--- src/rtl/vram_arbiter.sv ---
// ----------------------------------------------------------------------------
// vram_arbiter
//
// Single-port VRAM access scheduler. Three users share one synchronous SRAM:
//   - VGA scanout reads   : absolute priority, never stalled, 2-cycle latency
//   - entity/sprite writes: valid/ready handshake, round-robin with the clear
//   - frame-clear engine  : fills all DEPTH words with one colour
// Every SRAM control signal comes straight from a register, so the SRAM sees
// exactly one clean access per cycle.
//
// Ports
//   clk, w_rst_n                 clock, synchronous active-low reset
//   i_scan_req / i_scan_addr     scanout read request and address
//   o_scan_data / o_scan_valid   read data, valid 2 cycles after the grant
//   i_wr_valid/_addr/_data       entity write request
//   o_wr_ready                   entity write accepted this cycle (comb)
//   i_clear_start/_color         start pulse and fill colour for the clear
//   o_clear_busy / o_clear_done  fill in progress / one-cycle completion pulse
//   o_sram_addr/_we/_data        registered SRAM port
//   i_sram_data                  SRAM registered read data
// ----------------------------------------------------------------------------
module vram_arbiter #(
  parameter int ADDR_WIDTH = 19,
  parameter int DATA_WIDTH = 8,
  parameter int DEPTH      = 480000
) (
  input  logic                  clk,
  input  logic                  w_rst_n,
  input  logic                  i_scan_req,
  input  logic [ADDR_WIDTH-1:0] i_scan_addr,
  output logic [DATA_WIDTH-1:0] o_scan_data,
  output logic                  o_scan_valid,
  input  logic                  i_wr_valid,
  input  logic [ADDR_WIDTH-1:0] i_wr_addr,
  input  logic [DATA_WIDTH-1:0] i_wr_data,
  output logic                  o_wr_ready,
  input  logic                  i_clear_start,
  input  logic [DATA_WIDTH-1:0] i_clear_color,
  output logic                  o_clear_busy,
  output logic                  o_clear_done,
  output logic [ADDR_WIDTH-1:0] o_sram_addr,
  output logic                  o_sram_we,
  output logic [DATA_WIDTH-1:0] o_sram_data,
  input  logic [DATA_WIDTH-1:0] i_sram_data
);

  typedef enum logic [1:0] {
    S_IDLE,
    S_FILL,
    S_DONE
  } clr_state_t;

  // Identity of the writer granted most recently; used to break ties.
  typedef enum logic {
    RR_CLEAR  = 1'b0,
    RR_ENTITY = 1'b1
  } rr_t;

  localparam logic [ADDR_WIDTH-1:0] LAST_ADDR = ADDR_WIDTH'(DEPTH - 1);

  clr_state_t            state;
  clr_state_t            state_nxt;
  rr_t                   rr_last;
  logic [ADDR_WIDTH-1:0] clr_cnt;
  logic [DATA_WIDTH-1:0] clr_color;
  logic                  clear_busy;

  logic                  grant_scan;
  logic                  grant_wr;
  logic                  grant_clr;

  logic                  scan_p1;
  logic [DATA_WIDTH-1:0] scan_hold;

  // --------------------------------------------------------------------------
  // Arbitration (combinational, from the current inputs)
  // --------------------------------------------------------------------------
  // Entity readiness deliberately ignores i_wr_valid so the handshake has no
  // combinational loop through the requester.
  assign o_wr_ready = w_rst_n && !i_scan_req &&
                      (!clear_busy || (rr_last == RR_CLEAR));

  assign grant_scan = i_scan_req;
  assign grant_wr   = i_wr_valid && o_wr_ready;
  assign grant_clr  = !i_scan_req && clear_busy && !grant_wr;

  // --------------------------------------------------------------------------
  // Clear engine FSM: state register
  // --------------------------------------------------------------------------
  // NOTE: sequential state uses non-blocking assignments so every register
  // samples the pre-edge values, independent of block evaluation order.
  always_ff @(posedge clk) begin
    if (!w_rst_n) begin
      state <= S_IDLE;
    end else begin
      state <= state_nxt;
    end
  end

  // Clear engine FSM: next-state logic
  // NOTE: the default assignment first keeps this block free of inferred
  // latches when a branch does not mention state_nxt.
  always_comb begin
    state_nxt = state;
    unique case (state)
      S_IDLE: if (i_clear_start) state_nxt = S_FILL;
      S_FILL: if (grant_clr && (clr_cnt == LAST_ADDR)) state_nxt = S_DONE;
      S_DONE: state_nxt = S_IDLE;
      default: state_nxt = S_IDLE;
    endcase
  end

  // Clear engine FSM: outputs (Moore)
  always_comb begin
    clear_busy   = (state == S_FILL);
    o_clear_done = (state == S_DONE);
  end

  assign o_clear_busy = clear_busy;

  // Fill address counter and latched colour. Start is only honoured in IDLE,
  // so a second pulse during a fill cannot restart it or change the colour.
  always_ff @(posedge clk) begin
    if (!w_rst_n) begin
      clr_cnt   <= '0;
      clr_color <= '0;
    end else if ((state == S_IDLE) && i_clear_start) begin
      clr_cnt   <= '0;
      clr_color <= i_clear_color;
    end else if (grant_clr && (clr_cnt != LAST_ADDR)) begin
      clr_cnt <= clr_cnt + ADDR_WIDTH'(1);
    end
  end

  // Round-robin history: only writer grants move it, scan cycles do not.
  always_ff @(posedge clk) begin
    if (!w_rst_n) begin
      rr_last <= RR_CLEAR;
    end else if (grant_wr) begin
      rr_last <= RR_ENTITY;
    end else if (grant_clr) begin
      rr_last <= RR_CLEAR;
    end
  end

  // --------------------------------------------------------------------------
  // Registered SRAM port. Idle cycles drop WE but hold address and data.
  // --------------------------------------------------------------------------
  always_ff @(posedge clk) begin
    if (!w_rst_n) begin
      o_sram_addr <= '0;
      o_sram_we   <= 1'b0;
      o_sram_data <= '0;
    end else begin
      o_sram_we <= grant_wr || grant_clr;
      if (grant_scan) begin
        o_sram_addr <= i_scan_addr;
      end else if (grant_wr) begin
        o_sram_addr <= i_wr_addr;
        o_sram_data <= i_wr_data;
      end else if (grant_clr) begin
        o_sram_addr <= clr_cnt;
        o_sram_data <= clr_color;
      end
    end
  end

  // --------------------------------------------------------------------------
  // Scan return path. Grant in N -> address on the port in N+1 -> SRAM
  // output register presents the word in N+2, aligned with the second stage
  // of the valid shift. The last valid word is held between reads.
  // --------------------------------------------------------------------------
  always_ff @(posedge clk) begin
    if (!w_rst_n) begin
      scan_p1      <= 1'b0;
      o_scan_valid <= 1'b0;
      scan_hold    <= '0;
    end else begin
      scan_p1      <= grant_scan;
      o_scan_valid <= scan_p1;
      if (o_scan_valid) begin
        scan_hold <= i_sram_data;
      end
    end
  end

  assign o_scan_data = o_scan_valid ? i_sram_data : scan_hold;

endmodule

--- config.mk ---
export PLATFORM = asap7
export DESIGN_NAME = vram_arbiter
export DESIGN_NICKNAME = d
export VERILOG_FILES = /design/src/rtl/vram_arbiter.sv
export SDC_FILE = /design/constraint.sdc
export NUM_CORES = 1
export LEC_CHECK = 0
export BUFFER_PORTS_ARGS = -buffer_cell BUFx2_ASAP7_75t_R
export CAP_MARGIN = 40
export CELL_PAD_IN_SITES_DETAIL_PLACEMENT = 0
export CELL_PAD_IN_SITES_GLOBAL_PLACEMENT = 1
export CORE_MARGIN = 2
export CORE_UTILIZATION = 42
export CORNER = WC
export CTS_CLUSTER_SIZE = 14
export DETAILED_ROUTE_END_ITERATION = 10
export GPL_TIMING_DRIVEN = 1
export PLACE_DENSITY = 0.87
export SYNTH_ARGS = -nofsm -noshare
export SYNTH_HDL_FRONTEND = slang
export SYNTH_SLANG_ARGS = --single-unit
--- constraint.sdc ---
# times in ps, capacitances in fF
create_clock -name clk -period 645 [get_ports clk]
set_input_delay 129 -clock clk [delete_from_list [all_inputs] [get_ports clk]]
set_output_delay 129 -clock clk [all_outputs]
set_load 0.5 [all_outputs]
--- asap7_excerpts/config.mk ---
# Excerpt of asap7/config.mk
# A value set with ?= is a default, which the design's own settings replace.
export DONT_USE_CELLS          = *x1p*_ASAP7* *xp*_ASAP7*
export DONT_USE_CELLS          += SDF* ICG*
export IO_PLACER_H             ?= M4
export IO_PLACER_V             ?= M5
export PLACE_DENSITY ?= 0.60
export MIN_ROUTING_LAYER       ?= M2
export MIN_CLK_ROUTING_LAYER   ?= M4
export MAX_ROUTING_LAYER       ?= M7
--- asap7_excerpts/tech.lef ---
# Excerpt of asap7/lef/asap7_tech_1x_201209.lef
LAYER M2
  TYPE ROUTING ;
  DIRECTION HORIZONTAL ;
  WIDTH 0.018 ;
  PITCH 0.045 0.036 ;
END M2
LAYER M3
  TYPE ROUTING ;
  DIRECTION VERTICAL ;
  PITCH 0.036 ;
  WIDTH 0.018 ;
END M3
LAYER M4
  TYPE ROUTING ;
  DIRECTION HORIZONTAL ;
  PITCH 0.048 ;
  WIDTH 0.024 ;
END M4
LAYER M5
  TYPE ROUTING ;
  DIRECTION VERTICAL ;
  PITCH 0.048 ;
  WIDTH 0.024 ;
END M5
LAYER M6
  TYPE ROUTING ;
  DIRECTION HORIZONTAL ;
  PITCH 0.064 ;
  WIDTH 0.032 ;
END M6
LAYER M7
  TYPE ROUTING ;
  DIRECTION VERTICAL ;
  PITCH 0.064 ;
  WIDTH 0.032 ;
  TYPE ROUTING ;
  DIRECTION VERTICAL ;
END M7
# Excerpt of asap7/lef/asap7sc7p5t_28_R_1x_220121a.lef
SITE asap7sc7p5t
  CLASS CORE ;
  SIZE 0.054 BY 0.270 ;
END asap7sc7p5t
--- asap7_excerpts/setRC.tcl ---
# Excerpt of asap7/setRC.tcl
# kohm/um and fF/um, for estimates until the routed wires are extracted.
set_layer_rc -layer M2 -resistance 4.62311E-02 -capacitance 1.84542E-01
set_layer_rc -layer M3 -resistance 3.63251E-02 -capacitance 1.53955E-01
set_layer_rc -layer M4 -resistance 2.03083E-02 -capacitance 1.89434E-01
set_layer_rc -layer M5 -resistance 1.93005E-02 -capacitance 1.71593E-01
set_layer_rc -layer M6 -resistance 1.18619E-02 -capacitance 1.76146E-01
set_layer_rc -layer M7 -resistance 1.25311E-02 -capacitance 1.47030E-01
set_wire_rc -signal -resistance 3.23151E-02 -capacitance 1.73323E-01
set_wire_rc -clock -resistance 5.13971E-02 -capacitance 1.44549E-01
--- asap7_excerpts/cells.lib ---
/* Parts of the Liberty data used for synthesis and timing (excerpt, values as in the source). It
   holds, for a selection of cell families, the type with the most total area after synthesis (run
   1). Some cells of the worst setup path after layout (run 1) are included. Some of that path's
   arcs have their delay table, with only the index points near the path's slews and loads. Further
   tables are examples, with their first few index points only. Units and nominal conditions, the
   same in each file, are given once. Everything else is left out. */
/* asap7/lib/NLDM/asap7sc7p5t_INVBUF_RVT_SS_nldm_220122.lib.gz */
library (asap7sc7p5t_INVBUF_RVT_SS_nldm_211120) {
  delay_model : table_lookup;
  capacitive_load_unit (1,ff);
  leakage_power_unit : "1pW";
  time_unit : "1ps";
  voltage_unit : "1V";
  nom_temperature : 100;
  nom_voltage : 0.63;
  operating_conditions (PVT_0P63V_100C) {
    process : 1;
    temperature : 100;
    voltage : 0.63;
  }
  lu_table_template (delay_template_7x7_x1) {
    variable_1 : input_net_transition;
    variable_2 : total_output_net_capacitance;
  }
  power_lut_template (power_template_7x7_x1) {
    variable_1 : input_transition_time;
    variable_2 : total_output_net_capacitance;
  }
  cell (BUFx2_ASAP7_75t_R) {
    area : 0.0729;
    leakage_power () {
      value : 1885.9;
    }
    pin (Y) {
      direction : output;
      function : "A";
      timing () {
        related_pin : "A";
        timing_sense : positive_unate;
        timing_type : combinational;
        cell_fall (delay_template_7x7_x1) {
          index_1 ("10, 20");
          index_2 ("1.44, 2.88");
          values ( \
            "29.3422, 33.9744", \
            "32.9584, 37.607" \
          );
        }
      }
      internal_power () {
        related_pin : "A";
        rise_power (power_template_7x7_x1) {
          index_1 ("5, 10, 20");
          index_2 ("1.44, 2.88");
          values ( \
            "0.136934, 0.143171", \
            "0.135041, 0.141069", \
            "0.130876, 0.135984" \
          );
        }
      }
    }
    pin (A) {
      direction : input;
      capacitance : 0.5065;
      rise_capacitance : 0.5065;
      fall_capacitance : 0.506375;
    }
  }
}
/* asap7/lib/NLDM/asap7sc7p5t_OA_RVT_SS_nldm_211120.lib.gz */
library (asap7sc7p5t_OA_RVT_SS_nldm_211120) {
  cell (OA211x2_ASAP7_75t_R) {
    area : 0.11664;
    leakage_power () {
      value : 2244.72;
    }
    pin (Y) {
      direction : output;
      function : "(A1 * B * C) + (A2 * B * C)";
    }
    pin (A1) {
      direction : input;
      capacitance : 0.452518;
      rise_capacitance : 0.450054;
      fall_capacitance : 0.452518;
    }
    pin (A2) {
      direction : input;
      capacitance : 0.481403;
      rise_capacitance : 0.481403;
      fall_capacitance : 0.480953;
    }
    pin (B) {
      direction : input;
      capacitance : 0.364942;
      rise_capacitance : 0.364942;
      fall_capacitance : 0.359935;
    }
    pin (C) {
      direction : input;
      capacitance : 0.375156;
      rise_capacitance : 0.375156;
      fall_capacitance : 0.368269;
    }
  }
}
/* asap7/lib/NLDM/asap7sc7p5t_SEQ_RVT_SS_nldm_220123.lib */
library (asap7sc7p5t_SEQ_RVT_SS_nldm_220123) {
  lu_table_template (delay_template_7x7) {
    variable_1 : input_net_transition;
    variable_2 : total_output_net_capacitance;
  }
  power_lut_template (passive_power_template_7x1) {
    variable_1 : input_transition_time;
  }
  cell (DFFHQNx1_ASAP7_75t_R) {
    area : 0.2916;
    leakage_power () {
      value : 3148.24;
    }
    pin (QN) {
      direction : output;
      function : "IQN";
      timing () {
        related_pin : "CLK";
        timing_sense : non_unate;
        timing_type : rising_edge;
        cell_rise (delay_template_7x7) {
          index_1 ("10, 20, 40");
          index_2 ("2.88, 5.76");
          values ( \
            "90.8545, 111.962", \
            "94.5251, 115.641", \
            "101.323, 122.435" \
          );
        }
      }
    }
    pin (CLK) {
      direction : input;
      capacitance : 0.446638;
      rise_capacitance : 0.446567;
      fall_capacitance : 0.446638;
      internal_power () {
        when : "(!D * !QN)";
        fall_power (passive_power_template_7x1) {
          index_1 ("5, 10, 20");
          values ( \
            "0.451302, 0.449199, 0.445102" \
          );
        }
      }
    }
    pin (D) {
      direction : input;
      capacitance : 0.524726;
      rise_capacitance : 0.524726;
      fall_capacitance : 0.518657;
    }
    ff (IQN,IQNN) {
      clocked_on : "CLK";
      next_state : "!D";
    }
  }
}
/* asap7/lib/NLDM/asap7sc7p5t_SIMPLE_RVT_SS_nldm_211120.lib.gz */
library (asap7sc7p5t_SIMPLE_RVT_SS_nldm_211120) {
  lu_table_template (delay_template_7x7_x1) {
    variable_1 : input_net_transition;
    variable_2 : total_output_net_capacitance;
  }
  cell (AND2x2_ASAP7_75t_R) {
    area : 0.08748;
    pin (Y) {
      direction : output;
      function : "(A * B)";
      timing () {
        related_pin : "A";
        timing_sense : positive_unate;
        timing_type : combinational;
        cell_fall (delay_template_7x7_x1) {
          index_1 ("80, 160");
          index_2 ("1.44, 2.88");
          values ( \
            "54.4402, 59.4088", \
            "70.7507, 76.2048" \
          );
        }
      }
    }
    pin (A) {
      direction : input;
      capacitance : 0.447496;
      rise_capacitance : 0.447496;
      fall_capacitance : 0.437154;
    }
    pin (B) {
      direction : input;
      capacitance : 0.490388;
      rise_capacitance : 0.489888;
      fall_capacitance : 0.490388;
    }
  }
  cell (AND3x1_ASAP7_75t_R) {
    area : 0.08748;
    leakage_power () {
      value : 1507.8;
    }
    pin (Y) {
      direction : output;
      function : "(A * B * C)";
    }
    pin (A) {
      direction : input;
      capacitance : 0.548668;
      rise_capacitance : 0.547046;
      fall_capacitance : 0.548668;
    }
    pin (B) {
      direction : input;
      capacitance : 0.511133;
      rise_capacitance : 0.511133;
      fall_capacitance : 0.501984;
    }
    pin (C) {
      direction : input;
      capacitance : 0.510343;
      rise_capacitance : 0.510343;
      fall_capacitance : 0.499426;
    }
  }
  cell (OR3x1_ASAP7_75t_R) {
    area : 0.08748;
    leakage_power () {
      value : 1201.74;
    }
    pin (Y) {
      direction : output;
      function : "(A) + (B) + (C)";
      timing () {
        related_pin : "B";
        timing_sense : positive_unate;
        timing_type : combinational;
        cell_fall (delay_template_7x7_x1) {
          index_1 ("20, 40, 80");
          index_2 ("5.76, 11.52");
          values ( \
            "75.676, 104.29", \
            "80.0209, 108.62", \
            "88.192, 116.881" \
          );
        }
      }
    }
    pin (A) {
      direction : input;
      capacitance : 0.549179;
      rise_capacitance : 0.549179;
      fall_capacitance : 0.548439;
    }
    pin (B) {
      direction : input;
      capacitance : 0.510903;
      rise_capacitance : 0.504309;
      fall_capacitance : 0.510903;
    }
    pin (C) {
      direction : input;
      capacitance : 0.511424;
      rise_capacitance : 0.50249;
      fall_capacitance : 0.511424;
    }
  }
}
# --- Yosys cells after proc, flatten, opt, wreduce, memory -nomap -nowiden ---
# Index checks and enable logic that the tools add are counted.
word_totals:
  ff_bits: 68
  elab_cells: 50
op_classes:
  n_addsub: 1
  n_eq_ne: 6
  mux: 11
  n_bitwise: 3
  n_reduce_logical: 19
ops:
  columns: ["cell", "n"]
  rows:
  - ["$mux W19", 3]
  - ["$mux W8", 3]
  - ["$add A19 B1 Y19 const B", 1]
  - ["$eq A19 B19 Y1 const B", 1]
  - ["$ne A19 B19 Y1 const B", 1]
  - ["$logic_and A1 B1 Y1", 8]
  - ["$mux W2", 2]
  - ["$pmux W2 S2", 1]
  - ["$reduce_and A2 Y1", 2]
  - ["$logic_not A1 Y1", 3]
  - ["$not A1 Y1", 3]
  - ["$reduce_bool A3 Y1", 1]
  - ["$eq A2 B1 Y1 const B", 1]
  - ["$eq A2 B2 Y1 const B", 1]
  - ["$logic_not A2 Y1", 1]
  - ["$logic_or A1 B1 Y1", 2]
  - ["$mux W1", 2]
  - ["$ne A2 B1 Y1 const B", 1]
  - ["$ne A2 B2 Y1 const B", 1]
  - ["$reduce_bool A2 Y1", 1]
  - ["$reduce_or A2 Y1", 1]

# --- Longest topological paths before layout ---
# Gate-level depths: netlist (run 1).
logic_depth:
  depth_word: 10
  ltp_mapped: 8
  depth_no_buf: 5

# --- Worst setup path after synthesis (run 1) ---
# Ideal clock, no wire load.
synth_path:
  path_kind: "reg-to-reg"
  startpoint: "register clr_cnt[1]"
  endpoint: "register clr_cnt[15]"
  setup_time_ps: 26.8
  arrival_time_ps: 450.7
  required_ps: 618.2
  setup_slack_ps: 167.5
  path_stages_with_launch: 7
  n_path_buf: 1
  synth_period_minus_slack_ps: 477.5
  path_cell_list: "DFFHQNx1 -> OR5x2 -> OR4x1 -> OR5x1 -> OAI21x1 -> OA211x2 -> BUFx6f"
synth_via:
  elab_chain_cells: 2
synth_rtl:
  columns: ["item", "line", "source"]
  rows:
  - ["start: declaration", "64", "logic [ADDR_WIDTH-1:0] clr_cnt;"]
  - ["start signal: assignment", "131", "clr_cnt <= clr_cnt + ADDR_WIDTH'(1);"]
  - ["parallel branches: the longest is 2 deep, another holds $add A19 B1 Y19", null, null]
# Several ways; the timed one is not identified.
# A chain may end at the register's enable or synchronous reset.

# --- Worst setup path after layout (run 1) ---
layout_path:
  startpoint: "register state[1]"
  endpoint: "output port o_wr_ready"
layout_via:
  elab_chain_cells: 4
layout_rtl:
  columns: ["item", "line", "source"]
  rows:
  - ["start: declaration", "61", "clr_state_t state;"]
  - ["start signal: assignment", "96", "state <= state_nxt;"]
  - ["$eq A2 B1 Y1", "115", "clear_busy = (state == S_FILL);"]
  - ["$logic_not A1 Y1", "81", "(!clear_busy || (rr_last == RR_CLEAR));"]
  - ["$logic_or A1 B1 Y1", "81", null]
  - ["$logic_and A1 B1 Y1", "80", "assign o_wr_ready = w_rst_n && !i_scan_req &&"]
  - ["end: declaration", "36", "output logic o_wr_ready,"]
# Every way passes these cells.

# --- Cells and area after synthesis (run 1), for the excerpt's cell types ---
synth_cell_usage:
  columns: ["lib_cell", "n", "total_area_um2"]
  rows:
  - ["DFFHQNx1", 68, 19.829]
  - ["BUFx2", 60, 4.374]
  - ["AND3x1", 33, 2.887]
  - ["OA211x2", 24, 2.799]
  - ["OR3x1", 30, 2.624]
  - ["AND2x2", 17, 1.487]
  - ["other types (21)", 211, 19.960]
  - ["all cells", 443, 53.961]

# --- Slew, load and delay along the final worst setup path (run 1) ---
# With extracted wires. A load is pins plus wire; the timer also models wire resistance, so a delay can differ from the table's value at that load.
layout_path_start:
  path_kind: "reg-to-output"
  launch_clock_arrival_ps: 90.6
layout_path_arcs:
  columns: ["lib_cell", "pins", "edge_in_out", "input_wire_delay_ps", "input_slew_ps", "fanout", "load_fF", "cell_delay_ps"]
  rows:
  - ["DFFHQNx1", "CLK->QN", "rise->rise", 0.0, 33.2, 6, 4.16, 108.1]
  - ["INVx1", "A->Y", "rise->fall", 0.5, 78.2, 4, 2.40, 39.5]
  - ["OR3x1", "B->Y", "fall->fall", 0.3, 43.5, 12, 7.96, 90.9]
  - ["AND2x2", "A->Y", "fall->fall", 0.8, 94.2, 1, 1.01, 55.8]
  - ["BUFx2", "A->Y", "fall->fall", 0.2, 16.3, 1, 0.84, 29.7]
layout_path_end:
  arrival_time_ps: 416.4
  required_ps: 516.0
  setup_slack_ps: 99.6

==> results of run 1 <==
## metrics by stage
stage                     cell area, um2  util, %  instances  hold WS (ps)  setup WS (ps)
final                               61.4     49.4        589          67.6           99.6
after global routing                61.4     49.4        589          61.2           77.6
after CTS                           61.4     49.4        589          65.4           96.2
after detailed placement            59.7     48.0        573          91.2            130
after global placement              59.7     48.0        573          91.5            139
after floorplan                     54.0        -        443          90.0            167
## worst paths after layout
| kind | slack (ps) | cells after the start | from | endpoint |
|---|---|---|---|---|
| setup / recovery | 100 | 4 | state[1] | o_wr_ready |
| hold / removal | 68 | 2 | i_clear_color[5] | clr_color[5] |
| setup reg to reg | 125 | 6 | clr_cnt[0] | clr_cnt[16] |
| hold reg to reg | 91 | 2 | scan_p1 | o_scan_valid |
## synth_stat cells
| cell | instances | area, um2 |
|---|---|---|
| DFFHQNx1 | 68 | 19.8 |
| BUFx2 | 60 | 4.37 |
| INVx1 | 48 | 2.10 |
| AND3x1 | 33 | 2.89 |
| OR3x1 | 30 | 2.62 |
| OA211x2 | 24 | 2.80 |
| OAI21x1 | 23 | 2.68 |
| OR2x2 | 23 | 2.01 |
| NAND2x1 | 20 | 1.75 |
| AO32x1 | 19 | 2.22 |
| AOI21x1 | 19 | 2.22 |
| AND2x2 | 17 | 1.49 |
| OA21x2 | 12 | 1.22 |
| AO22x1 | 8 | 1.05 |
| OR4x1 | 5 | 0.510 |
| OR4x2 | 5 | 0.583 |
| BUFx6f | 4 | 0.583 |
| NOR3x1 | 4 | 0.642 |
| OR2x4 | 4 | 0.467 |
| OR5x1 | 4 | 0.467 |
| AO21x1 | 3 | 0.262 |
| OR5x2 | 3 | 0.394 |
| AND4x1 | 2 | 0.204 |
| XOR2x2 | 2 | 0.321 |
| BUFx3 | 1 | 0.0875 |
| BUFx4 | 1 | 0.102 |
| NOR2x1 | 1 | 0.0875 |
## logic make-up (layout without fill, tap and decap cells)
group           after synthesis  count (layout)
xor+xnor                      2               2
compound gates              108             108
simple gates                151             151
flops                        68              68
buf+inv                     114             178
## placed cells by master (no fill, tap or decap), drive strengths merged
cell and count:
BUF 128, DFFHQN 68, INV 50, AND3 33, OR3 30, OR2 27, OA211 24, OAI21 23
NAND2 20, AOI21 19, AO32 19, AND2 17, OA21 12, OR4 10, AO22 8, OR5 7
NOR3 4, AO21 3, AND4 2, XOR2 2, NOR2 1
## final cells by class
cell class,instances,share of cell area [%]
clock buffers,14,2.59
clock inverters,2,0.285
inverters,48,3.42
multi-input cells,261,43.8
flip-flops and latches,68,32.3
well taps,82,3.89
repair buffers,114,13.8
## sequential cells by signal (all words and copies together) (netlist names)
register      flops
o_scan_valid      1
state             2
o_sram_we         1
scan_p1           1
o_sram_addr      19
scan_hold         8
clr_color         8
clr_cnt          19
o_sram_data       8
rr_last           1
## layer usage
layer  vias up  part of all wire, %  track usage [%]
M4          90                   10             2.48
M5           2                  9.6             3.69
M1        1626                    -                -
M3         281                   42             10.9
M6           0                    0                0
M2        2162                   38             13.7
M7           -                    0                0
## power by group
part           total [mW]  internal, mW  switching [mW]
Sequential          0.106         0.104         0.00201
Combinational      0.0337        0.0182          0.0149
Clock              0.0705        0.0355          0.0349
## worst register-to-register path, stage by stage (launching register included)
cell and delay, ps:
DFFHQNx1 119, OR5x2 107, OR2x4 66, NOR3x1 68, BUFx5 75, OR3x1 33
AND3x1 35
==> results.toml, run 1 <==
[synth]
yosysWarningCount = 1
synth_nets = 510
synth_area_um2 = 54.0
avgSynthCellArea_um2 = 0.122
synth-seq-cells = 68
synthAdderAreaFrac_pct = 0
synthSimpleGateAreaFrac_pct = 26.2
synth-compound-area-share_pct = 23.1
synth_cells = 443
synth_comb_area_leader = "simple AND/OR/NAND/NOR gates"
yosysSeqAreaShare_pct = 36.7
ys_types = 27
synth_xor_area_share_pct = 0.594

[power_and_ir_drop]
p_per_area_mw_per_mm2 = 3430
ir_worst_vdd_uv = 1970
p_leak_nw = 782
power_mw = 0.211

[placed_design]
hpwl_um = 959
place.gp.congestion = 0.562
io_buffers = 106

[flow_run]
drv_cap = 0

[die]
core_area_um2 = 124
num_rows = 41
die_h_um = 15.3
die_w_um = 15.3
ios = 107
initial_utilization_pct = 43.4
dieArea_um2 = 235

[cts]
htree_levels = 3
clkTransAtPathRegs_ps = 34
clockRootBuffer = "BUFx4"
clock_path_buffers = 2
numCtsBuffers = 9
cts.hold.buffers_added = 0
cts_tree = "done"
clock_latency_ps = 91
cts_resized = 0
cts_setup_buffers = 0
cts_sinks = 68

[timing]
maxSlewHeadroom_pct = 17.2
skew_ps = 6.16
finalHoldViolations = 0
rsz0062_at_grt = "no"
layout_min_cycle_time_ps = 545
clock.fmax_mhz = 1830
fin_tns_setup_ps = 0
finalCritPeriodShare_pct = 84.6
finalMaxSlewViolations = 0
tightestPinTransition_ps = 265
setup_viol = 0

[detailed_routing]
wl_m3_um = 523
viasPerCell = 7.06
m2Wirelength_um = 467
drc_errors = 0
first_iter_violations = 72
via_count = 4161
dr.pass1.iters = 4
m4_length_um = 124
ant_nets = 0
wl_per_cell_um = 2.09
drt-total-wl_um = 1230

[worst_setup_path]
crit_chain = "INVx1 > OR3x1 > AND2x2 > BUFx2"
critical_path_buf_inv_count = 2
cp_max_fo = 12
slowest_stage = "DFFHQNx1"
cpPeakStageDelay_ps = 108
cp-start-kind = "flop"
end_kind = "output port"
worstSetupPathType = "reg2out"
critical_path_required_ps = 516
cp_top_family = "simple AND/OR/NAND/NOR gates"
arrival_ps = 416

[finish]
syn_to_final_growth_pct = 13.8
nets = 569
drive_above_1_share_pct = 43.4
seqCellArea_um2 = 19.8
diodes = 0
multiInputGateArea_um2 = 26.9
fillerInstances = 692

[run_status]
status = "completed"

[global_route]
track_usage_pct = 6.22
grt_pass1_wl_um = 1870
overflow = 0
first_global_vias = 3681
grt_max_degree = 39

[hold_path]
hp-class = "in2reg"
(Power assumes the default switching activity.)
==> inputs of run 2 (changes only) <==
==> constraint.sdc (replaced) <==
# times in ps, capacitances in fF
create_clock -name clk -period 560 [get_ports clk]
set_input_delay 112 -clock clk [delete_from_list [all_inputs] [get_ports clk]]
set_output_delay 112 -clock clk [all_outputs]
set_load 0.5 [all_outputs]
==> results.toml, run 2 (same netlist as run 1, synthesis figures left out) <==
[run_status]
status = "completed"

[timing]
clock.fmax_mhz = 1910
tightestPinTransition_ps = 268
fin_tns_setup_ps = 0
finalCritPeriodShare_pct = 93.4
layout_min_cycle_time_ps = 523
setup_viol = 0
finalHoldViolations = 0
finalMaxSlewViolations = 0
maxSlewHeadroom_pct = 16.4
skew_ps = 6.33
rsz0062_at_grt = "no"

[placed_design]
io_buffers = 106
place.gp.congestion = 0.570
hpwl_um = 964

[die]
die_w_um = 15.3
num_rows = 41
dieArea_um2 = 235
ios = 107
initial_utilization_pct = 43.4
core_area_um2 = 124
die_h_um = 15.3

[worst_setup_path]
critical_path_required_ps = 448
cp-start-kind = "flop"
worstSetupPathType = "reg2out"
end_kind = "output port"
arrival_ps = 411
rr_worst_depth = 5
r2r_end = "clr_cnt[18]"
cp_max_fo = 12
r2r_setup_slack_ps = 68
r2r_start = "clr_cnt[2]"

[cts]
cts_setup_buffers = 0
numCtsBuffers = 9
htree_levels = 3
clock_path_buffers = 2
cts.hold.buffers_added = 0
clkTransAtPathRegs_ps = 37
clock_latency_ps = 92
cts_tree = "done"
clockRootBuffer = "BUFx4"
cts_sinks = 68

[hold_path]
min_to = "clr_color[3]"
hp-class = "in2reg"
hold_path_depth = 2
min_from = "i_clear_color[3]"

[detailed_routing]
dr.pass1.iters = 4
m2Wirelength_um = 481
via_count = 4137
viasPerCell = 6.95
ant_nets = 0
drt-total-wl_um = 1230
wl_per_cell_um = 2.07
wl_m3_um = 515
first_iter_violations = 123
m4_length_um = 119
drc_errors = 0

[power_and_ir_drop]
p_leak_nw = 798
p_per_area_mw_per_mm2 = 4080
ir_worst_vdd_uv = 2170

[global_route]
track_usage_pct = 6.36
grt_pass1_wl_um = 1920
first_global_vias = 3698
grt_max_degree = 39
overflow = 0

[flow_run]
drv_cap = 0

[finish]
reg_top3 = "clr_cnt (19), o_sram_addr (19)"
diodes = 0
final_cell_mix = "BUFx2 (118), DFFHQNx1 (68), INVx1 (48)"
drive_above_1_share_pct = 44.2
syn_to_final_growth_pct = 15.2
nets = 575
final_core_util_pct = 50.0
final_common_cell = "BUFx2"
-- run 2: changes by cell type in the layout (fill, tap and decap cells not counted) --
cell	delta
BUFx6f	+1
BUFx2	+6
INVx5	+1
BUFx5	-1
OR3x2	+1
BUFx3	-2
BUFx4f	+1
OR3x1	-1
BUFx24	+1
BUFx10	-1
-- run 2: report_power, final --
part,leakage [nW],internal [mW],switching [mW]
sequential,181,0.120,0.00217
combinational,580,0.0212,0.0173
clock,37.4,0.0499,0.0424
-- run 2: through the flow --
| stage | hold WS [ps] | total power [mW] | setup WS (ps) | std cells | area [um2] |
|---|---|---|---|---|---|
| after CTS | 47.4 | 0.255 | 12.6 | 595 | 62.2 |
| after floorplan | 90.0 | 0.154 | 82.5 | 443 | 54.0 |
| after detailed placement | 91.2 | 0.166 | 53.5 | 579 | 60.1 |
| after global placement | 90.9 | 0.166 | 54.7 | 579 | 60.1 |
| final | 49.2 | 0.254 | 36.9 | 595 | 62.2 |
| after global routing | 42.9 | 0.262 | 17.2 | 595 | 62.2 |
-- run 2: worst max-delay path, stage by stage (launching register included) --
cell,delay [ps]
DFFHQNx1,108
INVx1,41
OR3x2,91
AND2x2,51
BUFx2,29
-- run 2: routing by layer --
layer / part of all wire, % / GRT usage [%]
M2: 39 / 14.4
M3: 42 / 10.8
M4: 9.7 / 2.53
M5: 9.3 / 3.80
M6: 0 / 0
M7: 0 / 0
-- run 2: timing repair --
item                       in CTS  in global routing
resized for setup               0                  1
hold endpoints to repair        0                  0
setup endpoints to repair       0                  1
-- run 2: area by class of cell --
class / instances / area, um2
clock buffer: 13 / 1.79
sequential: 68 / 19.8
inverter: 48 / 2.10
clock inverter: 3 / 0.277
fill: 668 / 62.2
multi-input combinational: 261 / 26.9
tap: 82 / 2.39
timing repair buffer: 120 / 8.89
-- run 2: worst max-delay path by stage --
stage          startpoint           to  slack (ps)  cells past startpoint
2_1_floorplan  clr_cnt[1]  clr_cnt[15]          82                      6
3_3_place_gp   i_wr_valid   clr_cnt[9]          55                      7
3_5_place_dp   i_wr_valid   clr_cnt[5]          53                      7
4_1_cts          state[1]   o_wr_ready          13                      4
5_1_grt          state[1]   o_wr_ready          17                      4
6_report         state[1]   o_wr_ready          37                      4
